### config.mk
export PLATFORM = asap7
export DESIGN_NAME = pc_unit
export DESIGN_NICKNAME = d
export VERILOG_FILES = /design/src/rtl/pc_unit.sv
export SDC_FILE = /design/constraint.sdc
export NUM_CORES = 1
export LEC_CHECK = 0
export BUFFER_PORTS_ARGS = -buffer_cell BUFx2_ASAP7_75t_R
export CORE_ASPECT_RATIO = 2
export CORE_MARGIN = 2
export CORE_UTILIZATION = 57
export CORNER = WC
export DETAILED_ROUTE_END_ITERATION = 10
export PLACE_DENSITY_LB_ADDON = 0.1
export SLEW_MARGIN = 20
export SYNTH_ARGS = -nofsm -noshare
export SYNTH_HDL_FRONTEND = slang
export SYNTH_SLANG_ARGS = --single-unit
### constraint.sdc
# times in ps, capacitances in fF
create_clock -name clk -period 1082 [get_ports clk]
set_input_delay 54.1 -clock clk [delete_from_list [all_inputs] [get_ports clk]]
set_output_delay 54.1 -clock clk [all_outputs]
set_load 10 [all_outputs]
### src/rtl/pc_unit.sv
// -----------------------------------------------------------------------------
// pc_unit
//
// Program-counter unit for the single-cycle MIPS core. It holds the PC in a
// register and drives instruction memory directly. The next PC is chosen from
// these sources, highest priority first:
//   exception redirect > HALT hold > stall hold > jr > jump > branch > seq
// A two-state RUN/HALT FSM freezes fetch until resume or an exception.
//
// Optional feature (compile-time macro PC_ALIGN_CHECK_EN):
//   defined   : a jr to a target that is not word-aligned is trapped to
//               EXC_VEC. epc captures the PC and misalign pulses for one cycle.
//   undefined : the jr target is forced to word alignment, and misalign is 0.
//
// Parameters
//   WIDTH     PC width in bits (32..64)
//   RESET_VEC PC value loaded on reset
//   EXC_VEC   exception/trap target, zero-extended to WIDTH
//   INC       sequential increment in bytes
//
// Ports
//   clk           in   rising-edge clock
//   reset_n       in   asynchronous active-low reset
//   stall         in   hold PC this cycle
//   branch_taken  in   conditional branch resolved taken
//   branch_offset in   sign-extended word offset (WIDTH)
//   jump          in   J/JAL
//   jump_index    in   26-bit instruction index field
//   jr            in   JR/JALR
//   jr_target     in   register-file value for jr (WIDTH)
//   exc           in   exception request
//   halt          in   enter HALT
//   resume        in   leave HALT
//   pc            out  current PC (registered)
//   pc_plus_inc   out  pc + INC (combinational link value)
//   epc           out  PC of the faulting instruction (registered)
//   halted        out  FSM is in HALT (registered)
//   misalign      out  one-cycle pulse on a trapped misaligned jr
// -----------------------------------------------------------------------------
module pc_unit #(
   parameter int                WIDTH     = 32,
   parameter logic [WIDTH-1:0]  RESET_VEC = '0,
   parameter logic [31:0]       EXC_VEC   = 32'h0000_0080,
   parameter int                INC       = 4
) (
   input  logic             clk,
   input  logic             reset_n,
   input  logic             stall,
   input  logic             branch_taken,
   input  logic [WIDTH-1:0] branch_offset,
   input  logic             jump,
   input  logic [25:0]      jump_index,
   input  logic             jr,
   input  logic [WIDTH-1:0] jr_target,
   input  logic             exc,
   input  logic             halt,
   input  logic             resume,
   output logic [WIDTH-1:0] pc,
   output logic [WIDTH-1:0] pc_plus_inc,
   output logic [WIDTH-1:0] epc,
   output logic             halted,
   output logic             misalign
);

   typedef enum logic {
      ST_RUN  = 1'b0,
      ST_HALT = 1'b1
   } state_t;

   state_t           r_state;
   state_t           w_state_nxt;
   logic [WIDTH-1:0] r_pc;
   logic [WIDTH-1:0] r_epc;
   logic [WIDTH-1:0] w_pc_nxt;
   logic [WIDTH-1:0] w_epc_nxt;
   logic [WIDTH-1:0] w_exc_vec;
   logic [WIDTH-1:0] w_seq;
   logic [WIDTH-1:0] w_br;
   logic [WIDTH-1:0] w_jmp;

`ifdef PC_ALIGN_CHECK_EN
   logic r_misalign;
   logic w_mis_nxt;
`else
   logic [1:0] w_unused_jr_lsb;
   assign w_unused_jr_lsb = jr_target[1:0];
`endif

   // Targets; all sums wrap modulo 2^WIDTH.
   assign w_exc_vec = WIDTH'(EXC_VEC);
   assign w_seq     = r_pc + WIDTH'(INC);
   assign w_br      = w_seq + (branch_offset << 2);
   // Pseudo-direct jump keeps the region bits of the delay-slot address.
   assign w_jmp     = {w_seq[WIDTH-1:28], jump_index, 2'b00};

   always_comb begin
      w_state_nxt = r_state;
      w_pc_nxt    = r_pc;
      w_epc_nxt   = r_epc;
`ifdef PC_ALIGN_CHECK_EN
      w_mis_nxt   = 1'b0;
`endif
      if (exc) begin
         // Exception overrides HALT and stall alike.
         w_pc_nxt    = w_exc_vec;
         w_epc_nxt   = r_pc;
         w_state_nxt = ST_RUN;
      end else if (r_state == ST_HALT) begin
         // PC holds on the leaving edge as well; fetch restarts one edge later.
         if (resume) begin
            w_state_nxt = ST_RUN;
         end
      end else if (halt) begin
         w_state_nxt = ST_HALT;
      end else if (stall) begin
         w_pc_nxt = r_pc;
      end else if (jr) begin
`ifdef PC_ALIGN_CHECK_EN
         if (jr_target[1:0] != 2'b00) begin
            w_pc_nxt  = w_exc_vec;
            w_epc_nxt = r_pc;
            w_mis_nxt = 1'b1;
         end else begin
            w_pc_nxt = jr_target;
         end
`else
         w_pc_nxt = {jr_target[WIDTH-1:2], 2'b00};
`endif
      end else if (jump) begin
         w_pc_nxt = w_jmp;
      end else if (branch_taken) begin
         w_pc_nxt = w_br;
      end else begin
         w_pc_nxt = w_seq;
      end
   end

   always_ff @(posedge clk or negedge reset_n) begin
      if (!reset_n) begin
         r_state <= ST_RUN;
         r_pc    <= RESET_VEC;
         r_epc   <= '0;
      end else begin
         r_state <= w_state_nxt;
         r_pc    <= w_pc_nxt;
         r_epc   <= w_epc_nxt;
      end
   end

`ifdef PC_ALIGN_CHECK_EN
   always_ff @(posedge clk or negedge reset_n) begin
      if (!reset_n) begin
         r_misalign <= 1'b0;
      end else begin
         r_misalign <= w_mis_nxt;
      end
   end
   assign misalign = r_misalign;
`else
   assign misalign = 1'b0;
`endif

   assign pc          = r_pc;
   assign pc_plus_inc = w_seq;
   assign epc         = r_epc;
   assign halted      = (r_state == ST_HALT);

endmodule

# Yosys cells after proc, flatten, opt, wreduce, memory -nomap -nowiden
# Cells that the tools add are included.
# word_totals
reg_bits	65
in_bits	99
word_cells	20
# classes
n_addsub	2
n_eq_ne	3
mux	11
n_reduce_logical	1
# op_table
operator	n
two-way mux 32 bit	7
adder 32 x 3 -> 32 bit, second input constant	1
adder 32 bit	1
two-way mux 1 bit	4
inequality test 2 bit, second input constant	2
AND reduction 3 bit	1
inequality test 2 x 1 -> 1 bit, second input constant	1

# Longest topological paths before layout
# Gate-level depths: netlist (run 1).
# depth
ltp_word	9
ltp_mapped	17

# Worst setup path after synthesis (run 1)
# Ideal clock, no wire load.
# synth_path
kind	register to register
start	register r_pc[2] (netlist: pc[2])
end	register r_pc[29] (netlist: pc[29])
setup_ps	14.0
arrival_time_ps	990.8
t_required_ps	1068.0
path_slack_ps	77.3
stages_incl_launch_ff	18
n_path_buf	1
path_cell_list	DFFASRHQNx1 -> BUFx3 -> XOR2x2 -> INVx1 -> FAx1 -> FAx1 -> INVx1 -> AOI21x1 -> AO31x2 -> OR5x1 -> AND3x1 -> OA21x2 -> OA211x2 -> OR3x1 -> AND3x1 -> OAI21x1 -> XNOR2x2 -> AO222x2
# synth_between
elab_chain_cells	9
# synth_lines
element	line_no	rtl
from (decl)	72	logic [WIDTH-1:0] r_pc;
from (signal assigned)	145	r_pc <= w_pc_nxt;
adder 32 x 3 -> 32 bit	91	assign w_seq = r_pc + WIDTH'(INC);
via pc_plus_inc[3]	59	output logic [WIDTH-1:0] pc_plus_inc,
adder 32 bit	92	assign w_br = w_seq + (branch_offset << 2);
two-way mux 32 bit	131	end else if (branch_taken) begin
two-way mux 32 bit	129	end else if (jump) begin
two-way mux 32 bit	117	end else if (jr) begin
two-way mux 32 bit	115	end else if (stall) begin
two-way mux 32 bit	113	end else if (halt) begin
two-way mux 32 bit	108	end else if (r_state == ST_HALT) begin
two-way mux 32 bit	103	if (exc) begin
# The timed path passes the listed nets, and every way through them passes these cells. The select of a mux whose other input is x is not followed.
# A chain may end at the register's enable or synchronous reset.

# Final worst setup path (run 1)
# layout_path
start	register r_pc[9] (netlist: pc[9])
end	register r_pc[26] (netlist: pc[26])
# layout_between
elab_chain_cells	9
# layout_lines
element	line_no
adder 32 x 3 -> 32 bit *	91
adder 32 bit	92
two-way mux 32 bit *	131
two-way mux 32 bit *	129
two-way mux 32 bit *	117
two-way mux 32 bit *	115
two-way mux 32 bit *	113
two-way mux 32 bit *	108
two-way mux 32 bit *	103
# Mark *: on every way between the ends. The rest lies on a longest branch, timed or not. The select of a mux whose other input is x is not followed.

==> impl_metrics.yaml, run 1 <==
logic_synthesis:
  yosys-top-cells-count: "102 x INVx1, 71 x AO21x1, 65 x NAND2x1"
  synth_area_per_cell_um2: 0.123
  yosys.area.top_type: "DFFASRHQNx1"
  synth_most_common_cell: "INVx1"
  async_flop_share_pct: 100
  synth_top_area_share_pct: 21.1
  syn_area_um2: 109
  ys.flop_type: "DFFASRHQNx1"
  synthTopCellsByArea: "DFFASRHQNx1 21%, XNOR2x2 8.5%, AO21x1 5.7%"
  netlist_instances: 889
  yosys_warnings: 1
  synth_seq_cells: 61
  yosys.cell_types.count: 47
  yosysSeqAreaShare_pct: 21.1
cts:
  clk_latency_ps: 96
  cts_root_buf: "BUFx4"
  clkTransAtPathRegs_ps: 34
  cts_setup_buffers: 0
  cts_resized: 0
  htree_levels: 3
  cts_buffers: 9
  cts_sinks: 61
  cts_tree: "built"
  cts_buffer_depth: 2
power_and_ir_drop:
  power.density_mw_per_mm2: 1390
  peakVddDrop_mv: 0.545
  p_total_uw: 178
  leakage_nw: 1380
detailed_routing:
  drtIter0Drc: 249
  drt_first_pass_iters: 4
  wl_per_cell_um: 2.58
  m2Wirelength_um: 955
  vias_per_cell: 7.62
  wirelength_um: 3250
  dr_wl_m4_um: 361
  m3_wirelength_um: 1710
  drtAntennaViolNets: 0
  drc_errors: 0
  vias: 9573
placed_design:
  dpl.hpwl_um: 2650
  dpl.cell_count: 1226
  preCtsSetupSlack_ps: 153
  gp_congestion: 0.623
  port_buffers: 185
critical_path:
  rrSetupSlack_ps: 139
  r2r_cells: 12
  end_kind: "flip-flop"
  r2r-end: "pc[26]"
  worst-endpoint-arrival_ps: 1030
  worstPathRequired_ps: 1169
  start_kind: "flip-flop"
  critical_path_peak_fanout: 11
  crit_type: "flip-flop to flip-flop"
  reg2reg_from: "pc[9]"
floorplanning:
  die_h_um: 23.6
  die_x_um: 13.8
  fp.dieArea_um2: 325
  num_rows: 71
  io_pins: 197
  start_util_pct: 58.7
  core_area_um2: 186
timing:
  rsz0062_at_grt: "no"
  relSlewSlack_pct: 24.7
  tightestPinTransition_ps: 241
  fin_ws_ps: 139
  setup_viol: 0
  slew_violations: 0
  fin_skew_ps: 6.76
  final_hold_viol_count: 0
  finalCritPeriodShare_pct: 87.1
  fin_tns_setup_ps: 0
  period_minus_slack_ps: 943
  fmax_mhz: 1060
job:
  drv_cap: 0
grt:
  track_usage_pct: 11.7
  grt-ovfl-total: 0
  grt_max_degree: 40
  grt_pass1_vias: 8911
  grt_pass1_wl_um: 4830
finish:
  regArea_um2: 23.1
  multi_input_area_um2: 76.6
  finalNetCount: 1211
  fill_cells: 1092
  layout.cells.non_filler: 1257
  antenna_cells: 0
  synthToLayoutAreaGrowth_pct: 17.3
  drive_gt1_share_pct: 46.3
worst_hold_path:
  min_path_cells: 4
  hp-class: "input pin to flip-flop"
  whs_endpoint: "pc[10]"
  worstHoldStart: "jr_target[10]"
status:
  outcome: "finished, final reports clean"
## cell type report
class	instances	share of cell area, %
inverter	102	3.49
timing repair buffer	211	12.0
multi-input combinational	657	59.7
clock buffer	11	0.909
sequential	61	18.0
clock inverter	5	0.330
tap	142	3.23
tie	68	2.32
## worst max-delay path: stages, from the launching register on
cell         delay (ps)
DFFASRHQNx1         138
OR3x1                94
NOR2x1               87
AND3x1              121
AND3x1               67
XNOR2x2              70
XNOR2x2              54
AND4x1               56
AO21x2               54
XNOR2x2              65
AOI211x1             25
AOI211x1             25
AO222x2              72
## cell families after synthesis
| family | Yosys count | synth area share (%) |
|---|---|---|
| buffers and inverters | 169 | 8.76 |
| XOR/XNOR | 69 | 10.1 |
| flip-flops | 61 | 21.1 |
| other | 2 | 0.0800 |
| AND/OR/NAND/NOR | 281 | 24.3 |
| AO/OA/AOI/OAI | 290 | 33.4 |
| adder cells (fa/ha/maj) | 17 | 2.17 |
## cell usage in the layout, fill, tap and decap left out, drive strengths merged, types with 10 or more instances in the layout
master,count
AND2,45
AND3,42
AND4,13
AO21,72
AO221,18
AO31,13
AO32,13
AOI21,15
AOI211,10
BUF,222
DFFASRHQN,61
INV,107
MAJ,15
NAND2,65
NAND3,10
NOR2,21
OA21,58
OA211,34
OA31,12
OAI21,10
OR2,23
OR3,38
TIEHI,61
XNOR2,58
XOR2,11
## state kept, by name (all words and copies together), names as in the netlist
signal / cells
halted: 1
pc: 30
epc: 30
## worst max path at each step
stage / startpoint / endpoint / slack, ps / depth (start not counted)
after CTS: pc[9] / pc[26] / 148 / 12
after global placement: pc[9] / pc[26] / 159 / 12
after floorplan: pc[2] / pc[29] / 77 / 17
after global routing: pc[2] / pc[29] / 117 / 16
final: pc[9] / pc[26] / 139 / 12
after detailed placement: pc[9] / pc[26] / 153 / 12
## power by group
group          internal, mW  switching [mW]
sequential           0.0409         0.00346
clock                0.0166          0.0218
combinational        0.0374          0.0567
total                0.0949          0.0820
## what timing repair did
| item | 4_1_cts | 5_1_grt |
|---|---|---|
| endpoints found under the setup margin | 0 | 0 |
| hold buffers | 15 | 0 |
| endpoints found under the hold margin | 47 | 0 |
## per-stage QoR
stage / cell area [um2] / utilization (%) / hold WS (ps)
2_1_floorplan: 112 / - / 25.9
3_3_place_gp: 126 / 67.4 / 86.6
3_5_place_dp: 126 / 67.4 / 87.4
4_1_cts: 128 / 68.8 / 1.91
5_1_grt: 128 / 68.8 / 0.212
6_report: 128 / 68.8 / 6.13
## metal layers
layer	vias to the layer above	share of wire (%)	track usage [%]
M7	-	0	0
M2	5214	29	20.5
M1	3525	-	-
M5	0	6.7	5.45
M6	0	0	0
M4	150	11	4.24
M3	684	53	26.3
Power figures use the tool's default switching activity.
==> run 2: changes to the inputs <==
--- a/config.mk
+++ b/config.mk
@@ -8,9 +8,9 @@
 export BUFFER_PORTS_ARGS = -buffer_cell BUFx2_ASAP7_75t_R
 export CORE_ASPECT_RATIO = 2
-export CORE_MARGIN = 2
 export CORE_UTILIZATION = 57
 export CORNER = WC
 export DETAILED_ROUTE_END_ITERATION = 10
 export PLACE_DENSITY_LB_ADDON = 0.1
+export REMOVE_ABC_BUFFERS = 1
 export SLEW_MARGIN = 20
 export SYNTH_ARGS = -nofsm -noshare
==> constraint.sdc (replaced) <==
# times in ps, capacitances in fF
create_clock -name clk -period 1082 [get_ports clk]
set_input_delay 162.3 -clock clk [delete_from_list [all_inputs] [get_ports clk]]
set_output_delay 162.3 -clock clk [all_outputs]
set_load 10 [all_outputs]
==> run 2 against run 1 <==
Effect of this change:
- via count decreased by 1.7%
- cell area shrank 0.31%
- first-iteration DRC count is 7.6% lower
- largest cell class unchanged
- critical endpoint is now pc[29]
- clock skew grew 0.75 ps
- clock power grew 5.5%
- clock-buffer cell count rose by 2
- largest power group unchanged
- cell count down 0.72%
- sequential power about the same
- register-to-register slack got worse by 20 ps
==> impl_metrics.yaml, run 2 (synthesized netlist as in run 1, its figures left out) <==
timing:
  fin_tns_setup_ps: 0
  fmax_mhz: 1040
  relSlewSlack_pct: 29.7
  period_minus_slack_ps: 962
  fin_ws_ps: 120
  finalCritPeriodShare_pct: 88.9
  fin_skew_ps: 7.52
  slew_violations: 0
  rsz0062_at_grt: "no"
  final_hold_viol_count: 0
  tightestPinTransition_ps: 225
  setup_viol: 0
detailed_routing:
  m3_wirelength_um: 1570
  vias_per_cell: 7.54
  m2Wirelength_um: 953
  wl_per_cell_um: 2.41
  drtIter0Drc: 230
  drtAntennaViolNets: 0
  wirelength_um: 3010
  dr_wl_m4_um: 358
  vias: 9408
  drt_first_pass_iters: 4
  drc_errors: 0
placed_design:
  postPlaceCellArea_um2: 126
  dpl.hpwl_um: 2330
  gp_congestion: 0.603
  port_buffers: 185
  preCtsSetupSlack_ps: 134
  dpl.cell_count: 1230
power_and_ir_drop:
  power.density_mw_per_mm2: 1410
  p_total_uw: 180
  peakVddDrop_mv: 0.616
  leakage_nw: 1380
worst_hold_path:
  hp-class: "input pin to async pin"
critical_path:
  max_stage_delay_ps: 146
  crit_type: "flip-flop to flip-flop"
  worst-endpoint-arrival_ps: 1050
  critPathSlowestCell: "DFFASRHQNx1"
  end_kind: "flip-flop"
  path_buf_inv: 2
  cp_cell_sequence: "XOR2x2, INVx1, FAx1, FAx1, INVx1, AOI21x1, AO31x2, OR5x1, AND3x1, OA21x2, OA211x2, OR3x1, AND3x1, OAI21x1, XNOR2x2, AO222x2"
  rrSetupSlack_ps: 120
  crit_family: "compound AO/OA/AOI/OAI gates"
  worstPathRequired_ps: 1170
  critical_path_peak_fanout: 9
  start_kind: "flip-flop"
floorplanning:
  core_area_um2: 189
  die_h_um: 21.6
  die_x_um: 11.8
  fp.dieArea_um2: 255
  num_rows: 72
  io_pins: 197
  start_util_pct: 57.9
grt:
  track_usage_pct: 14.3
  grt_max_degree: 36
  grt-ovfl-total: 0
  grt_pass1_wl_um: 4540
  grt_pass1_vias: 8748
cts:
  cts_root_buf: "BUFx4"
  cts_buffers: 9
  cts_resized: 0
  holdBufCountCts: 0
  cts_buffer_depth: 2
  cts_tree: "built"
  cts_sinks: 61
  cts_setup_buffers: 0
  clkTransAtPathRegs_ps: 33
  htree_levels: 3
  clk_latency_ps: 96
finish:
  synthToLayoutAreaGrowth_pct: 16.9
  layout.cells.non_filler: 1248
  stdcell_area_um2: 128
  antenna_cells: 0
  drive_gt1_share_pct: 45.7
  final_common_cell: "BUFx2"
  finalNetCount: 1200
  final_cell_mix: "197 x BUFx2, 101 x INVx1, 71 x AO21x1"
job:
  drv_cap: 0
status:
  outcome: "finished, final reports clean"
-- run 2: through the flow --
stage / hold WS, ps / utilization [%]
6_report: 80.3 / 67.7
5_1_grt: 77.6 / 67.7
4_1_cts: 80.7 / 67.5
3_5_place_dp: 105 / 66.6
3_3_place_gp: 105 / 66.6
2_1_floorplan: 103 / -
-- run 2: layout make-up --
type | instances | area, um2
Multi-Input combinational cell | 657 | 76.6
Fill cell | 1155 | 61.1
Sequential cell | 61 | 23.1
Timing Repair Buffer | 200 | 14.8
Inverter | 102 | 4.48
Tap cell | 144 | 4.20
Tie cell | 68 | 2.97
Clock buffer | 13 | 1.52
Clock inverter | 3 | 0.219
-- run 2: worst paths after layout --
check / start / to / depth (start not counted)
max: pc[2] / pc[29] / 16
min: reset_n / epc[14] / 1
max reg2reg: pc[2] / pc[29] / 16
min reg2reg: epc[28] / epc[28] / 2
max in group asynchronous: reset_n / pc[30] / 2
min in group clk: jr_target[20] / pc[20] / 2
-- run 2: layer usage --
layer | vias to the layer above | GRT usage [%]
M1 | 3502 | -
M2 | 5117 | 29.1
M3 | 675 | 31.1
M4 | 112 | 4.39
M5 | 2 | 4.59
M6 | 0 | 0
M7 | - | 0
-- run 2: worst reg2reg max path, stage by stage (launching register included) --
cell	delay, ps
DFFASRHQNx1	146
XOR2x2	77
INVx1	21
FAx1	66
FAx1	79
INVx1	47
AOI21x1	26
AO31x2	37
OR5x1	69
AND3x1	40
OA21x2	53
OA211x2	64
OR3x1	56
AND3x1	33
OAI21x1	21
XNOR2x2	56
AO222x2	63
-- run 2: power breakdown --
part,switching (mW),internal [mW],leakage (nW)
logic,0.0563,0.0371,1220
clock network,0.0200,0.0205,28.9
registers,0.00360,0.0410,131
==> run 3: changes to the inputs <==
ABC_AREA = 1   (was unset)
==> run 3 against run 2 <==
Effect of this change:
- clock power decreased by 3%
- worst setup slack improved by 110 ps
- sequential power decreased by 8.9%
- global-route usage increased by 0.34 points
- fmax increased by 13%
- combinational power decreased by 3.2%
==> impl_metrics.yaml, run 3 <==
detailed_routing:
  drc_errors: 0
  wl_per_cell_um: 2.25
  drt_first_pass_iters: 4
  m3_wirelength_um: 1870
  vias: 9355
  wirelength_um: 3180
  dr_wl_m4_um: 282
  drtAntennaViolNets: 0
  vias_per_cell: 6.62
  drtIter0Drc: 93
  m2Wirelength_um: 847
cts:
  cts_buffers: 9
  clkTransAtPathRegs_ps: 34
  cts_resized: 0
  cts_sinks: 61
  cts_tree: "built"
  holdBufCountCts: 0
  cts_setup_buffers: 0
  cts_root_buf: "BUFx4"
  htree_levels: 3
  clk_latency_ps: 93
  cts_buffer_depth: 2
grt:
  grt_pass1_vias: 9158
  track_usage_pct: 14.6
  grt_max_degree: 42
  grt-ovfl-total: 0
  grt_pass1_wl_um: 4830
status:
  outcome: "finished, final reports clean"
finish:
  regArea_um2: 23.1
  drive_gt1_share_pct: 29.4
  antenna_cells: 0
  multi_input_area_um2: 79.7
  finalNetCount: 1362
  synthToLayoutAreaGrowth_pct: 16.6
  final_common_cell: "BUFx2"
  final_cell_mix: "192 x BUFx2, 188 x INVx1, 123 x NOR2x1"
  fill_cells: 1233
critical_path:
  worst-endpoint-arrival_ps: 690
  worstPathRequired_ps: 920
  critical_path_peak_fanout: 13
  start_kind: "flip-flop"
  end_kind: "output pin"
  crit_type: "flip-flop to output pin"
power_and_ir_drop:
  peakVddDrop_mv: 0.748
  p_clk_share_pct: 22.9
  p_total_uw: 171
  leakage_nw: 1460
  combPwrFrac_pct: 53.4
  swShare_pct: 50.1
  seq_power_share_pct: 23.7
  p_int_uw: 84.1
  p_sw_uw: 85.9
  power.density_mw_per_mm2: 1270
timing:
  final_hold_viol_count: 0
  rsz0062_at_grt: "no"
  tightestPinTransition_ps: 246
  fmax_mhz: 1170
  slew_violations: 0
  finalCritPeriodShare_pct: 78.8
  fin_skew_ps: 6.56
  fin_ws_ps: 230
  fin_tns_setup_ps: 0
  setup_viol: 0
  relSlewSlack_pct: 23.1
  period_minus_slack_ps: 852
job:
  drv_cap: 0
floorplanning:
  die_x_um: 12.1
  die_h_um: 22.2
  start_util_pct: 57.8
  io_pins: 197
  num_rows: 74
  fp.dieArea_um2: 268
  core_area_um2: 201
logic_synthesis:
  synth_most_common_cell: "INVx1"
  syn_area_um2: 116
  synth_seq_cells: 61
  synthTopCellsByArea: "DFFASRHQNx1 20%, AOI21x1 10%, OAI21x1 9.4%"
  ys.flop_type: "DFFASRHQNx1"
  yosysSeqAreaShare_pct: 19.9
  yosys.cell_types.count: 40
  async_flop_share_pct: 100
  yosys-top-cells-count: "189 x INVx1, 123 x NOR2x1, 119 x NAND2x1"
  synth_area_per_cell_um2: 0.112
  yosys.area.top_type: "DFFASRHQNx1"
  synth_top_area_share_pct: 19.9
  yosys_warnings: 1
  netlist_instances: 1037
placed_design:
  gp_congestion: 0.615
  dpl.hpwl_um: 2740
  preCtsSetupSlack_ps: 245
  port_buffers: 185
worst_hold_path:
  hp-class: "input pin to flip-flop"
## run 3: cell types whose count changed in the layout (fill, tap and decap cells not counted), moves of 36 or more
cell / previous run / this run
XNOR2x2: 58 / 4
NOR2x1: 20 / 123
OA21x2: 58 / 22
AOI21x1: 15 / 103
NAND2x1: 65 / 119
AND3x1: 42 / 6
INVx1: 101 / 188
OAI21x1: 10 / 94
## run 3: worst paths after layout
kind                            slack, ps  depth (start not counted)              end     from
worst max-delay path                  230                          9  pc_plus_inc[25]    pc[2]
worst min-delay path                   87                          2           halted   resume
worst max register to register        235                         17           pc[26]    pc[2]
worst min register to register        109                          2          epc[28]  epc[28]
max in group asynchronous             800                          2           pc[18]  reset_n
min in group asynchronous              95                          1          epc[24]  reset_n
## run 3: final cells by class
cell class | count | area share, %
multi-input combinational | 724 | 58.9
sequential | 61 | 17.1
timing repair buffer | 195 | 10.7
inverter | 202 | 6.74
tap | 148 | 3.19
tie | 68 | 2.20
clock buffer | 12 | 0.991
clock inverter | 3 | 0.183
## run 3: routing by layer
layer	vias up	GRT usage, %	share of wire (%)
M1	3636	-	-
M7	-	0	0
M3	565	36.9	59
M2	5032	23.5	27
M5	4	5.41	5.5
M6	0	0	0
M4	118	3.91	8.9
## run 3: stage by stage
step / util, % / std cells / cell area [um2] / hold slack (ps)
final: 67.4 / 1413 / 135 / 87.0
after global routing: 67.4 / 1413 / 135 / 83.5
after CTS: 67.2 / 1411 / 135 / 83.5
after detailed placement: 66.4 / 1396 / 133 / 108
after global placement: 66.4 / 1396 / 133 / 107
after floorplan: - / 1055 / 115 / 102
## run 3: kinds of logic (layout without fill, tap and decap cells)
group / Yosys count / in the layout / synth area share [%]
other: 2 / 68 / 0.0754
xor gates and xnor gates: 32 / 32 / 4.44
and+or+nand+nor: 371 / 371 / 33.1
DFF: 61 / 61 / 19.9
buffers and inverters: 250 / 412 / 11.3
adders and majority gates: 11 / 11 / 1.37
AOI/OAI and AO/OA: 310 / 310 / 29.8
## run 3: power by group through the flow
stage	combinational, mW	sequential [mW]	clock, mW
floorplan	0.0687	0.0412	0
global placement	0.0905	0.0416	0
detailed placement	0.0910	0.0416	0
CTS	0.0912	0.0407	0.0390
global route	0.0952	0.0409	0.0407
finish	0.0916	0.0407	0.0392
## run 3: critical path, stage by stage (launching register included)
cell         delay (ps)
DFFASRHQNx1         152
NOR2x2               53
NAND2x2              44
NOR2x2               76
NAND2x2              68
NOR2x1               48
NOR2x1               33
NOR2x1               29
INVx1                23
BUFx2                62
